**config.mk**
```make
export PLATFORM = asap7
export DESIGN_NAME = fetch_unit
export DESIGN_NICKNAME = d
export VERILOG_FILES = /design/src/rtl/riscv_pkg.sv /design/src/rtl/pc_register.sv /design/src/rtl/fetch_unit.sv
export SDC_FILE = /design/constraint.sdc
export NUM_CORES = 1
export LEC_CHECK = 0
export BUFFER_PORTS_ARGS = -buffer_cell BUFx2_ASAP7_75t_R
export CAP_MARGIN = 20
export CORE_MARGIN = 1
export CORE_UTILIZATION = 45
export CORNER = TC
export CTS_CLUSTER_DIAMETER = 8
export DETAILED_ROUTE_END_ITERATION = 8
export MAX_ROUTING_LAYER = M5
export PLACE_DENSITY = 0.79
export SLEW_MARGIN = 20
export SYNTH_ARGS = -nofsm -noshare
export SYNTH_HDL_FRONTEND = slang
export SYNTH_SLANG_ARGS = --single-unit
```
**constraint.sdc**
```tcl
# times in ps, capacitances in fF
create_clock -name clk -period 311 [get_ports clk]
set_clock_uncertainty 10 [all_clocks]
set_input_delay 15.55 -clock clk [delete_from_list [all_inputs] [get_ports clk]]
set_output_delay 15.55 -clock clk [all_outputs]
set_load 1 [all_outputs]
```
**src/rtl/riscv_pkg.sv**
```systemverilog
// Shared definitions for the fetch stage and its neighbours: opcode
// constants, the reset NOP encoding and the fetch FSM state type.
package riscv_pkg;

   localparam logic [6:0] OP_LW  = 7'b0000011;
   localparam logic [6:0] OP_SW  = 7'b0100011;
   localparam logic [6:0] OP_R   = 7'b0110011;
   localparam logic [6:0] OP_BEQ = 7'b1100011;
   localparam logic [6:0] OP_I   = 7'b0010011;
   localparam logic [6:0] OP_JAL = 7'b1101111;
   localparam logic [6:0] OP_LUI = 7'b0110111;

   // addi x0,x0,0
   localparam logic [31:0] NOP_INSTR = 32'h0000_0013;

   typedef enum logic [1:0] {
      ST_IDLE,
      ST_FETCH,
      ST_EXEC,
      ST_FAULT
   } fetch_state_t;

endpackage

```
**src/rtl/pc_register.sv**
```systemverilog
// Program counter: async reset to RESET_PC, loads either PC+4 or the
// word-aligned branch/jump target when i_load is asserted.
module pc_register #(
   parameter int unsigned     XLEN     = 32,
   parameter logic [XLEN-1:0] RESET_PC = '0
) (
   input  logic            clk,
   input  logic            reset,
   input  logic            i_load,
   input  logic            i_pc_src,
   input  logic [XLEN-1:0] i_pc_target,
   output logic [XLEN-1:0] o_pc,
   output logic [XLEN-1:0] o_pc_plus4
);

   logic [XLEN-1:0] r_pc;
   logic [XLEN-1:0] w_pc_next;
   logic [1:0]      w_unused_tgt_lo;

   // Target low bits are discarded: misaligned targets are silently masked.
   assign w_unused_tgt_lo = i_pc_target[1:0];
   assign o_pc_plus4      = r_pc + XLEN'(4);
   assign o_pc            = r_pc;

   // Next-PC select: sequential or aligned target.
   always_comb begin
      w_pc_next = o_pc_plus4;
      if (i_pc_src) w_pc_next = {i_pc_target[XLEN-1:2], 2'b00};
   end

   // PC register with load enable.
   always_ff @(posedge clk or posedge reset) begin
      if (reset)       r_pc <= RESET_PC;
      else if (i_load) r_pc <= w_pc_next;
   end

endmodule

```
**src/rtl/fetch_unit.sv**
```systemverilog
// Instruction fetch stage: owns the PC, runs the IDLE/FETCH/EXEC handshake
// with instruction memory and presents the latched instruction fields to
// the control unit.
// Optional macro FETCH_TIMEOUT_EN adds a FETCH-wait watchdog that parks the
// FSM in a sticky FAULT state after TIMEOUT_CYCLES cycles without imem_valid.
module fetch_unit #(
   parameter int unsigned     XLEN           = 32,
   parameter logic [XLEN-1:0] RESET_PC       = '0,
   parameter int unsigned     TIMEOUT_CYCLES = 16
) (
   input  logic            clk,
   input  logic            reset,
   output logic            imem_req,
   output logic [XLEN-1:0] imem_addr,
   input  logic [XLEN-1:0] imem_rdata,
   input  logic            imem_valid,
   input  logic            PCSrc,
   input  logic [XLEN-1:0] PCTarget,
   input  logic            exec_done,
   output logic [XLEN-1:0] Instr,
   output logic [XLEN-1:0] PC,
   output logic [XLEN-1:0] PCPlus4,
   output logic            instr_valid,
   output logic [6:0]      op,
   output logic [2:0]      funct3,
   output logic            funct7_5,
   output logic            fetch_fault
);

   import riscv_pkg::*;

   fetch_state_t    r_state;
   fetch_state_t    w_next_state;
   logic [XLEN-1:0] r_instr;
   logic            r_instr_valid;
   logic            w_capture;
   logic            w_pc_load;

`ifdef FETCH_TIMEOUT_EN
   localparam int unsigned CNT_W = $clog2(TIMEOUT_CYCLES + 1);
   logic [CNT_W-1:0] r_wait_cnt;
   logic             w_timeout;

   assign w_timeout = (r_wait_cnt == CNT_W'(TIMEOUT_CYCLES - 1));

   // Wait counter: zero outside FETCH, counts FETCH cycles without a response.
   always_ff @(posedge clk or posedge reset) begin
      if (reset)                   r_wait_cnt <= '0;
      else if (r_state != ST_FETCH) r_wait_cnt <= '0;
      else if (!imem_valid)        r_wait_cnt <= r_wait_cnt + CNT_W'(1);
   end

   assign fetch_fault = (r_state == ST_FAULT);
`else
   assign fetch_fault = 1'b0;
`endif

   // State register.
   always_ff @(posedge clk or posedge reset) begin
      if (reset) r_state <= ST_IDLE;
      else       r_state <= w_next_state;
   end

   // Next-state and handshake decode; exec_done takes precedence in EXEC.
   always_comb begin
      w_next_state = r_state;
      w_capture    = 1'b0;
      w_pc_load    = 1'b0;
      case (r_state)
         ST_IDLE:  w_next_state = ST_FETCH;
         ST_FETCH: begin
            if (imem_valid) begin
               w_capture    = 1'b1;
               w_next_state = ST_EXEC;
            end
`ifdef FETCH_TIMEOUT_EN
            else if (w_timeout) begin
               w_next_state = ST_FAULT;
            end
`endif
         end
         ST_EXEC: begin
            if (exec_done) begin
               w_pc_load    = 1'b1;
               w_next_state = ST_FETCH;
            end
         end
         default:  w_next_state = r_state;
      endcase
   end

   // Instruction latch and its valid flag.
   always_ff @(posedge clk or posedge reset) begin
      if (reset) begin
         r_instr       <= XLEN'(NOP_INSTR);
         r_instr_valid <= 1'b0;
      end else begin
         if (w_capture) r_instr <= imem_rdata;
         r_instr_valid <= (w_next_state == ST_EXEC);
      end
   end

   pc_register #(
      .XLEN     (XLEN),
      .RESET_PC (RESET_PC)
   ) u_pc (
      .clk         (clk),
      .reset       (reset),
      .i_load      (w_pc_load),
      .i_pc_src    (PCSrc),
      .i_pc_target (PCTarget),
      .o_pc        (PC),
      .o_pc_plus4  (PCPlus4)
   );

   assign imem_req    = (r_state == ST_FETCH);
   assign imem_addr   = PC;
   assign Instr       = r_instr;
   assign instr_valid = r_instr_valid;
   assign op          = r_instr[6:0];
   assign funct3      = r_instr[14:12];
   assign funct7_5    = r_instr[30];

endmodule

```
* After elaboration in Yosys (flattened, before gate mapping)
Index checks and enable logic that the tools add are counted.
Cells by class: add/sub/neg operators 1, equal/unequal tests 3, mux-type cells 8, reductions and logical operators 1
Operators by type and width (number):
- $add 32x3->32 const B | 1
- $mux 32 | 1
- $pmux 2 s3 | 1
- $eq 2x2->1 const B | 2
- $mux 1 | 4
- $mux 2 | 2
- $eq 2x1->1 const B | 1
- $logic_not 2->1 | 1
Word-level totals: register bits after elaboration 67, input port bits 69, output and inout bits 142, word-level logic and storage cells 17

* Logic depth before layout (Yosys ltp)
Gate-level depths: netlist of the first run.
depth after elaboration 3, mapped depth 6, gate-level depth less buffers 5

* Modules after synthesis
A second synthesis of the first run with hierarchy kept.
Unflattened totals: cells, all modules 488, area, all modules 64.852 µm²
Modules (own cells, without submodules):
- pc_register | times used 1, cells each 285, area each 37.937 µm², seq. area each 11.372 µm²
- fetch_unit | times used 1, cells each 203, area each 26.915 µm², seq. area each 13.268 µm²

* Least setup slack after synthesis of the first run
OpenSTA, ideal clock, no wires.
kind register to register, from register u_pc.r_pc[2], in the netlist u_pc.o_pc[2], to register u_pc.r_pc[31], in the netlist u_pc.o_pc[31], library setup time 8.5 ps, arrival time 342.1 ps, data required time 292.5 ps, slack -49.7 ps, stages on the path, launching flop included 7, path buffers 1, period minus slack after synthesis 360.7 ps, cells stage by stage DFFASRHQNx1 > OR4x1 > BUFx6f > OR4x2 > OR4x2 > OR5x1 > OA211x2
On the way: longest elaborated chain between the ends 2
RTL lines:
- from (decl) | RTL line pc_register.sv:16 | logic [XLEN-1:0] r_pc;
- from (signal assigned) | RTL line pc_register.sv:34 | else if (i_load) r_pc <= w_pc_next;
- $add 32x3->32 | RTL line pc_register.sv:22 | assign o_pc_plus4 = r_pc + XLEN'(4);
- $mux 32 | RTL line pc_register.sv:28 | if (i_pc_src) w_pc_next = {i_pc_target[XLEN-1:2], 2'b00};
Every way passes these cells. A chain may end at the register's enable or synchronous reset.

* Final worst setup path of the first run
from register u_pc.r_pc[20], in the netlist u_pc.o_pc[20], to output port PCPlus4[31]
On the way: longest elaborated chain between the ends 1
RTL lines:
- $add 32x3->32 | RTL line pc_register.sv:22
- to (decl) | RTL line fetch_unit.sv:22 | output logic [XLEN-1:0] PCPlus4,
Every way passes these cells.

==> impl_metrics.yaml, run 1 <==
status:
  status: "finished with violations"
  violations: "negative setup slack"
floorplan:
  io_pins: 211
  die_w_um: 13.8
  die_area_um2: 191
  fp-row-count: 43
  initial_core_util_pct: 46.1
  die_h_um: 13.8
  core-area_um2: 137
placed_design:
  place_hpwl_mm: 1.22
  placed_cell_area_um2: 81.9
  place.gp.congestion: 0.619
  port_buffers: 201
clock_tree:
  numCtsBuffers: 9
  ctsRootBufferMaster: "BUFx4"
  clk_pin_slew_ps: 21
  clk_latency_ps: 62
  clock-sinks: 65
  htreeDepth: 3
  cts_buffer_depth: 2
  cts_tree: "built"
power_and_ir_drop:
  comb_power_share_pct: 57.8
  p_sw_share_pct: 34.6
  leakage_nw: 88.9
  seqPwrFrac_pct: 30.1
  cellPowerDensity_mw_per_mm2: 15300
  intPower_uw: 998
  p_sw_uw: 528
  power_frac_clock_pct: 12.1
  irDropWorstVdd_mv: 6.72
yosys:
  syn_area_um2: 63.1
  yosysSeqAreaShare_pct: 39.1
  synth_area_leaders: "DFFASRHQNx1, BUFx2, OA21x2, XNOR2x2, NAND2x1"
  synthArstFlopShare_pct: 100
  synth_cells: 494
  yosys.area.top_type: "DFFASRHQNx1"
  synth_top_area_share_pct: 39.1
  avgSynthCellArea_um2: 0.128
  ys_seq_elements: 65
  synthTopCellsByCount: "BUFx2, INVx1, DFFASRHQNx1"
  yosysUniqueCellTypes: 31
  ys.flop_type: "DFFASRHQNx1"
  yosysWarnings: 1
global_route:
  grt_util_all_layers_pct: 15.6
  overflow: 0
  grt_pass1_vias: 6133
  grt_pass1_wl_mm: 2.97
  grt_max_degree: 66
worst_hold_path:
  hold_class: "in -> reg"
  holdPathStages: 5
  hp-start: "exec_done"
detailed_routing:
  dr.pass1.iters: 3
  routed-wl-m4_um: 238
  wire_per_inst_um: 1.90
  ant_nets: 0
  vias: 6357
  drt_iter0_drc: 170
  drc: 0
  wl_m2_um: 636
  m3_length_um: 979
  vias_per_cell: 6.25
  routed_wl_mm: 1.93
timing:
  drv_slew: 0
  worst_pin_slew_ps: 129
  hold_viol_final: 0
  fin_ws_ps: -73.7
  period_share_pct: 124
  maxSlewHeadroom_pct: 59.5
  setup_viol: 36
  rsz0062_at_grt: "yes"
  setup_tns_ps: -1182
  maxClockFrequency_ghz: 2.60
  finalCriticalPeriod_ps: 385
worst_setup_path:
  critPathKind: "reg -> out"
  worstRegToRegCells: 9
  critical_path.startpoint: "u_pc.o_pc[20]"
  critPathCaptureType: "output port"
  r2r_start: "u_pc.o_pc[19]"
  critPathArrivalTime_ps: 359
  crit_fanout: 3
  critPathRequiredTime_ps: 285
  crit_path_start_kind: "flip-flop"
layout:
  fill_cells: 611
  fin_nets: 995
  final_area_um2: 99.5
  drive_above_1_share_pct: 61.0
  synthToLayoutAreaGrowth_pct: 57.8
  antenna_cells: 0
job:
  maxCapViolations: 0
==> power groups by stage <==
stage	logic, mW	clock network [mW]	registers (mW)
after global routing	0.918	0.194	0.464
after floorplan	0.438	0	0.481
final	0.882	0.185	0.459
after detailed placement	0.734	0	0.464
after global placement	0.729	0	0.461
after CTS	0.851	0.186	0.457
==> repair_timing <==
item,4_1_cts,5_1_grt
setup endpoints to repair,26,35
hold buffers,147,6
hold endpoints to repair,82,6
setup buffers,20,11
gates resized for setup,49,14
pin swaps,39,18
==> cells in the final DEF (no fill, tap or decap), drive strengths merged <==
| master | netlist | final |
|---|---|---|
| AND2 | 17 | 17 |
| NAND3 | 1 | 1 |
| NOR2 | 12 | 12 |
| OR4 | 19 | 19 |
| OR5 | 3 | 3 |
| OR2 | 2 | 2 |
| OR3 | 27 | 27 |
| TIELO | 1 | 7 |
| NAND2 | 45 | 45 |
| DFFASRHQN | 65 | 65 |
| XOR2 | 1 | 1 |
| AND3 | 10 | 10 |
| BUF | 76 | 442 |
| OAI22 | 8 | 8 |
| INV | 74 | 75 |
| AOI22 | 5 | 5 |
| XNOR2 | 27 | 27 |
| NOR3 | 3 | 3 |
| TIEHI | 1 | 65 |
| OA21 | 52 | 52 |
| AO32 | 4 | 4 |
| AO21 | 15 | 15 |
| OA211 | 8 | 8 |
| AO221 | 1 | 1 |
| AOI21 | 2 | 2 |
| AO22 | 7 | 7 |
| OAI21 | 6 | 6 |
| AND4 | 2 | 2 |
==> worst paths after layout <==
path	end	slack, ps
hold / removal	instr_valid	2
max in group asynchronous	Instr[15]	174
min in group asynchronous	Instr[8]	17
hold reg to reg	Instr[11]	61
setup / recovery	PCPlus4[31]	-74
setup reg to reg	u_pc.o_pc[24]	-26
==> kinds of logic (layout without fill, tap and decap cells) <==
logic type / after synthesis / after routing / synth area share (%)
xor gates and xnor gates: 28 / 28 / 7.12
AOI/OAI and AO/OA: 108 / 108 / 18.9
DFF: 65 / 65 / 39.1
buffers and inverters: 150 / 517 / 14.1
other: 2 / 72 / 0.139
and+or+nand+nor: 141 / 141 / 20.7
==> critical path, stage by stage (launching register included) <==
cell and delay, ps:
DFFASRHQNx1 69, BUFx3 27, OR4x1 40, OR4x1 34
OR4x2 52, NOR2x1 18, XNOR2x2 39, BUFx3 18
==> final cells by class <==
type / count / area, µm² / share of cell area (%)
sequential: 65 / 24.6 / 24.8
tie: 72 / 3.15 / 3.16
inverter: 74 / 3.27 / 3.28
clock buffer: 15 / 1.72 / 1.73
timing repair buffer: 427 / 33.6 / 33.7
clock inverter: 1 / 0.0729 / 0.0732
tap: 86 / 2.51 / 2.52
multi-input combinational: 277 / 30.6 / 30.8
==> per-layer routing <==
metal | vias up | part of all wire, % | global-route usage [%]
M1 | 2360 | - | -
M2 | 3364 | 33 | 24.7
M3 | 534 | 51 | 25.7
M4 | 99 | 12 | 4.08
M5 | 0 | 4.0 | 3.51
M6 | 0 | 0 | -
M7 | - | 0 | -
==> metrics by stage <==
| stage | power (mW) | instances | util, % | hold slack, ps | worst slack (ps) |
|---|---|---|---|---|---|
| 6_report | 1.53 | 1017 | 72.8 | 2.32 | -73.7 |
| 5_1_grt | 1.58 | 1017 | 72.8 | 0.0202 | -81.6 |
| 3_3_place_gp | 1.19 | 820 | 59.9 | 30.3 | -3.32 |
| 4_1_cts | 1.49 | 1003 | 71.8 | 0.186 | -71.1 |
| 2_1_floorplan | 0.918 | 564 | - | 11.2 | -47.8 |
| 3_5_place_dp | 1.20 | 820 | 59.9 | 30.7 | -7.28 |
==> registers in the layout (all words and copies together) (netlist names) <==
name         flops
Instr           32
instr_valid      1
r_state          2
u_pc.o_pc       30
Note: power is estimated with default switching activity, not from simulation.
==> run 2, diff against run 1 <==
Settings changed: ABC_AREA set to 1, CORE_UTILIZATION 45 to 46.
==> run 2 against run 1 <==
  * The run still ends with negative setup slack unresolved
  * Worst hold slack better by 3.7 ps
  * Final cell count rose by 4.7%
  * Register-to-register slack gained 25 ps
  * Sequential power rose by 14%
  * First-iteration DRC count fell by 5.3%
  * Sequential share of layout area decreased by 0.72 points
  * Synthesized cell count up 8.5%
  * Clock power decreased by 5%
  * Via count grew 3.0%
  * Core utilization decreased by 0.86 points
  * Worst setup slack gained 38 ps
  * Flip-flop and latch count unchanged
  * Critical path type unchanged
  * Highest routed layer unchanged
==> impl_metrics.yaml, run 2 <==
detailed_routing:
  wire_per_inst_um: 1.88
  drc: 0
  vias_per_cell: 6.15
  drt_iter0_drc: 161
  dr.pass1.iters: 4
  routed_wl_mm: 2.00
  ant_nets: 0
  vias: 6545
job:
  maxCapViolations: 0
clock_tree:
  clk_pin_slew_ps: 23
  cts_buffer_depth: 2
  clk_latency_ps: 63
  clock-sinks: 65
  cts_tree: "built"
  htreeDepth: 3
  ctsRootBufferMaster: "BUFx4"
  numCtsBuffers: 9
yosys:
  synthArstFlopShare_pct: 100
  synth_most_common_cell: "INVx1"
  synth_top_area_share_pct: 37.1
  yosysUniqueCellTypes: 27
  yosys.area.top_type: "DFFASRHQNx1"
  ys_seq_elements: 65
  syn_area_um2: 66.5
  yosysSeqAreaShare_pct: 37.1
  yosysWarnings: 1
  synthTopCellsByCount: "INVx1, BUFx2, AO21x1"
  synth_cells: 536
  avgSynthCellArea_um2: 0.124
  synth_area_leaders: "DFFASRHQNx1, AO21x1, BUFx2, NAND2x1, NOR2x1"
  ys.flop_type: "DFFASRHQNx1"
timing:
  drv_slew: 0
  finalCriticalPeriod_ps: 347
  period_share_pct: 112
  maxClockFrequency_ghz: 2.88
  rsz0062_at_grt: "yes"
  maxSlewHeadroom_pct: 46.3
  setup_viol: 26
  worst_pin_slew_ps: 172
  fin_ws_ps: -36.0
  hold_viol_final: 0
worst_setup_path:
  critPathKind: "reg -> out"
  crit_fanout: 4
  critical_path.startpoint: "u_pc.o_pc[15]"
  r2r_start: "u_pc.o_pc[15]"
  critPathRequiredTime_ps: 285
  rrSetupSlack_ps: -2
  crit_path_start_kind: "flip-flop"
  critPathArrivalTime_ps: 321
  critPathCaptureType: "output port"
floorplan:
  core-area_um2: 142
  die_h_um: 14.0
  io_pins: 211
  die_w_um: 14.0
  initial_core_util_pct: 46.7
  die_area_um2: 197
  fp-row-count: 44
placed_design:
  dp_cells: 837
  placed_cell_area_um2: 82.9
  port_buffers: 201
  place_hpwl_mm: 1.27
  place.gp.congestion: 0.609
status:
  status: "finished with violations"
  violations: "negative setup slack"
layout:
  stdcell_count: 1065
  synthToLayoutAreaGrowth_pct: 54.2
  layout_commonest_cell: "BUFx2"
  antenna_cells: 0
  largest_reg_flops: 32
  layout_common_cells: "BUFx2, BUFx3, INVx1"
  fin_nets: 1041
  drive_above_1_share_pct: 53.5
  post-route-util_pct: 72.0
  final_area_um2: 102
global_route:
  grt_max_degree: 66
  overflow: 0
  grt_util_all_layers_pct: 15.5
  grt_pass1_vias: 6356
  grt_pass1_wl_mm: 2.98
power_and_ir_drop:
  irDropWorstVdd_mv: 4.09
  p_total_mw: 1.99
  leakage_nw: 80.9
  cellPowerDensity_mw_per_mm2: 19400
worst_hold_path:
  hold_class: "in -> reg"
  hp-start: "exec_done"
-- run 2: changes by cell type after synthesis, sizes merged, moves of 6 or more --
| cell | previous run | this run |
|---|---|---|
| OA211 | 8 | 1 |
| XOR2 | 1 | 15 |
| NOR2 | 12 | 46 |
| OR3 | 27 | 0 |
| AO21 | 15 | 66 |
| AOI21 | 2 | 17 |
| NOR3 | 3 | 11 |
| OR4 | 19 | 0 |
| OAI21 | 6 | 28 |
| OA21 | 52 | 13 |
| XNOR2 | 27 | 0 |
| AND3 | 10 | 35 |
| NAND3 | 1 | 7 |
| AO22 | 7 | 0 |
-- run 2: cell families after synthesis --
family | Yosys count | share of synthesized area (%)
XOR/XNOR | 15 | 3.62
AO/OA/AOI/OAI | 133 | 20.5
flip-flops | 65 | 37.1
buffers and inverters | 151 | 13.3
AND/OR/NAND/NOR | 170 | 25.4
other | 2 | 0.132
-- run 2: cell type report --
class	count	area (µm²)
inverters	77	3.41
tie cells	72	3.15
multi-input cells	318	34.0
flip-flops and latches	65	24.6
well taps	88	2.57
repair buffers	429	33.1
clock buffers	14	1.49
fillers	663	39.9
clock inverters	2	0.146
-- run 2: through the flow --
step                setup TNS [ps]  hold slack [ps]  setup WS [ps]
finish                        -486             6.04          -36.0
floorplan                        0             13.1           33.1
global route                  -782             2.66          -48.6
global placement                 0             32.8           19.6
CTS                           -511             2.33          -36.0
detailed placement               0             32.9           16.6
-- run 2: repair_timing --
action / in CTS / in global routing
pin swaps: 41 / 31
hold buffers: 146 / 1
endpoints found under the hold margin: 129 / 8
setup buffers: 39 / 29
endpoints found under the setup margin: 23 / 33
gates resized for setup: 20 / 21
-- run 2: worst paths after layout --
check	to	cells past startpoint
worst max-delay path	PCPlus4[29]	8
worst min-delay path	u_pc.o_pc[30]	4
worst max register to register	u_pc.o_pc[22]	10
worst min register to register	Instr[20]	2
max in group asynchronous	Instr[4]	6
min in group asynchronous	u_pc.o_pc[3]	6
-- run 2: where the power goes --
group	switching, mW	total [mW]	internal [mW]
clock network	0.0906	0.176	0.0851
logic	0.618	1.29	0.670
registers	0.103	0.521	0.418
-- run 2: metal layers --
layer / wire length, µm / vias up / track usage (%)
M6: 0 / 0 / -
M1: - / 2452 / -
M7: 0 / - / -
M5: 112 / 0 / 4.75
M4: 251 / 130 / 4.66
M3: 1030 / 564 / 25.7
M2: 611 / 3399 / 22.8
-- run 2: worst max-delay path, cell delays in order, from the launching register on --
cell and delay (ps):
DFFASRHQNx1 84, NOR2x1 35, BUFx3 28, NAND2x1 13
NOR2x1 17, AND2x2 27, NAND2x1 15, AND2x2 22
BUFx3 17
==> run 3, diff against run 2 <==
Settings changed: CORE_UTILIZATION 46 to 30, GPL_ROUTABILITY_DRIVEN set to 0, PLACE_DENSITY 0.79 to not set.
==> run 3 against run 2 <==
  * The flow still finishes with violations (negative setup slack)
  * Critical path depth is 1 lower
  * Worst setup slack better by 4.7 ps
  * Routed wire length is 3.9% lower
  * Register-to-register slack better by 12 ps
  * Power is 3.4% lower
  * Final cell count is 0.19% higher
  * Global-route usage is 5.0 points lower
  * Clock power is 8% higher
  * Critical endpoint is now PCPlus4[15]
==> impl_metrics.yaml, run 3 (synthesized netlist as in run 2, its figures left out) <==
global_route:
  grtUsagem4_pct: 3.13
  grt_pass1_wl_mm: 2.93
  grt_max_degree: 41
  overflow: 0
  use_m3_pct: 16.2
  grt_util_all_layers_pct: 10.5
  top_usage_layer: "M2"
  grt_pass1_vias: 5943
  gr-usage-m2_pct: 17.4
detailed_routing:
  ant_nets: 0
  dr.pass1.iters: 4
  drt_iter0_drc: 113
  vias_per_cell: 5.81
  routed_wl_mm: 1.92
  drc: 0
  vias: 6203
  wire_per_inst_um: 1.80
worst_setup_path:
  cpPeakStageDelay_ps: 81
  critical_path.startpoint: "u_pc.o_pc[5]"
  critPathCaptureType: "output port"
  crit_path_start_kind: "flip-flop"
  cp_num_buf_inv: 2
  r2r_start: "u_pc.o_pc[5]"
  cp_top_family: "simple AND/OR/NAND/NOR gates"
  worst_path_max_delay_cell: "DFFASRHQNx1"
  path_cells: "NOR2x2 > NAND2x2 > NOR2x2 > NAND2x2 > BUFx3 > XOR2x2 > BUFx3"
  critPathArrivalTime_ps: 317
  crit_fanout: 4
  worstRegToRegCells: 9
  r2r_end: "u_pc.o_pc[22]"
  rrSetupSlack_ps: 11
  critPathRequiredTime_ps: 285
  critPathKind: "reg -> out"
layout:
  antenna_cells: 0
  largest_reg_flops: 32
  fill_cells: 1188
  layout_common_cells: "BUFx2, INVx1, BUFx3"
  synthToLayoutAreaGrowth_pct: 52.2
  drive_above_1_share_pct: 52.0
  fin_nets: 1023
  final_area_um2: 101
  layout_commonest_cell: "BUFx2"
  post-route-util_pct: 46.7
power_and_ir_drop:
  p_total_mw: 1.92
  cellPowerDensity_mw_per_mm2: 19000
  irDropWorstVdd_mv: 4.86
  leakage_nw: 77.9
timing:
  maxClockFrequency_ghz: 2.92
  period_share_pct: 110
  fin_ws_ps: -31.3
  worst_pin_slew_ps: 122
  setup_viol: 24
  rsz0062_at_grt: "yes"
  hold_viol_final: 0
  setup_tns_ps: -560
  finalCriticalPeriod_ps: 342
  drv_slew: 0
  maxSlewHeadroom_pct: 62.0
clock_tree:
  clock-sinks: 65
  ctsRootBufferMaster: "BUFx4"
  clk_pin_slew_ps: 26
  cts_tree: "built"
  numCtsBuffers: 9
  clk_latency_ps: 64
  cts_buffer_depth: 2
  htreeDepth: 3
worst_hold_path:
  holdPathEnd: "u_pc.o_pc[2]"
  holdPathStages: 4
  hold_class: "in -> reg"
  hp-start: "PCTarget[2]"
floorplan:
  die_h_um: 16.9
  initial_core_util_pct: 30.7
  fp-row-count: 54
  io_pins: 211
  die_area_um2: 285
  die_w_um: 16.9
  core-area_um2: 217
placed_design:
  place_hpwl_mm: 1.40
  placed_cell_area_um2: 84.0
  pre_cts_ws_ps: 20.8
  port_buffers: 201
status:
  status: "finished with violations"
  violations: "negative setup slack"
job:
  maxCapViolations: 0
run 3: cell count changes in the layout (fill, tap and decap cells not counted), moves of 2 or more:
| cell | before | now |
|---|---|---|
| BUFx6f | 2 | 6 |
| BUFx2 | 326 | 337 |
| NOR2x1 | 36 | 38 |
| BUFx8 | 2 | 0 |
| NAND2x1 | 37 | 39 |
| NOR3x1 | 8 | 10 |
| NAND2x2 | 11 | 9 |
| NOR3x2 | 3 | 1 |
| BUFx3 | 102 | 68 |
| NOR2x2 | 10 | 8 |
| INVx4 | 0 | 3 |
run 3: worst max-delay path by stage:
stage,to,slack (ps),cells past startpoint
2_1_floorplan,Instr[0],33,1
3_3_place_gp,PCPlus4[31],23,8
3_5_place_dp,u_pc.o_pc[31],21,8
4_1_cts,PCPlus4[27],-41,7
5_1_grt,PCPlus4[31],-42,8
6_report,PCPlus4[15],-31,7
run 3: worst register-to-register path: stages, from the launching register on:
cell and delay (ps):
DFFASRHQNx1 83, NOR2x2 22, NAND2x2 20, NOR2x2 28, BUFx3 28, NAND3x1 10
XOR2x2 38, BUFx3 18, OAI21x1 10, NAND2x1 17
run 3: metrics by stage:
step / cells / hold WS [ps]
2_1_floorplan: 606 / 13.1
3_3_place_gp: 863 / 32.4
3_5_place_dp: 863 / 32.4
4_1_cts: 1048 / 1.33
5_1_grt: 1067 / 0.485
6_report: 1067 / 3.09
run 3: timing repair:
item | in CTS | in global routing
gates resized for setup | 18 | 7
pin swaps | 21 | 19
setup buffers | 22 | 17
endpoints found under the hold margin | 89 | 3
hold buffers | 147 | 3
setup endpoints to repair | 23 | 26
run 3: area by class of cell:
cell class / instances / area [µm²] / area share, %
clock inverters: 5 / 0.437 / 0.433
multi-input cells: 318 / 33.6 / 33.3
inverters: 77 / 3.40 / 3.36
tie cells: 72 / 3.15 / 3.11
clock buffers: 11 / 1.33 / 1.31
well taps: 108 / 3.15 / 3.11
flip-flops and latches: 65 / 24.6 / 24.4
repair buffers: 411 / 31.4 / 31.0
run 3: metal layers:
metal	up-vias	share of wire [%]	routed length [µm]
M5	0	4.8	93
M4	109	10	193
M6	0	0	0
M3	377	48	922
M7	-	0	0
M2	3300	37	712
M1	2417	-	-
run 3: report_power, final:
| part | internal, mW | switching (mW) | total, mW |
|---|---|---|---|
| logic | 0.627 | 0.584 | 1.21 |
| registers | 0.418 | 0.0982 | 0.516 |
| clock network | 0.0866 | 0.104 | 0.190 |
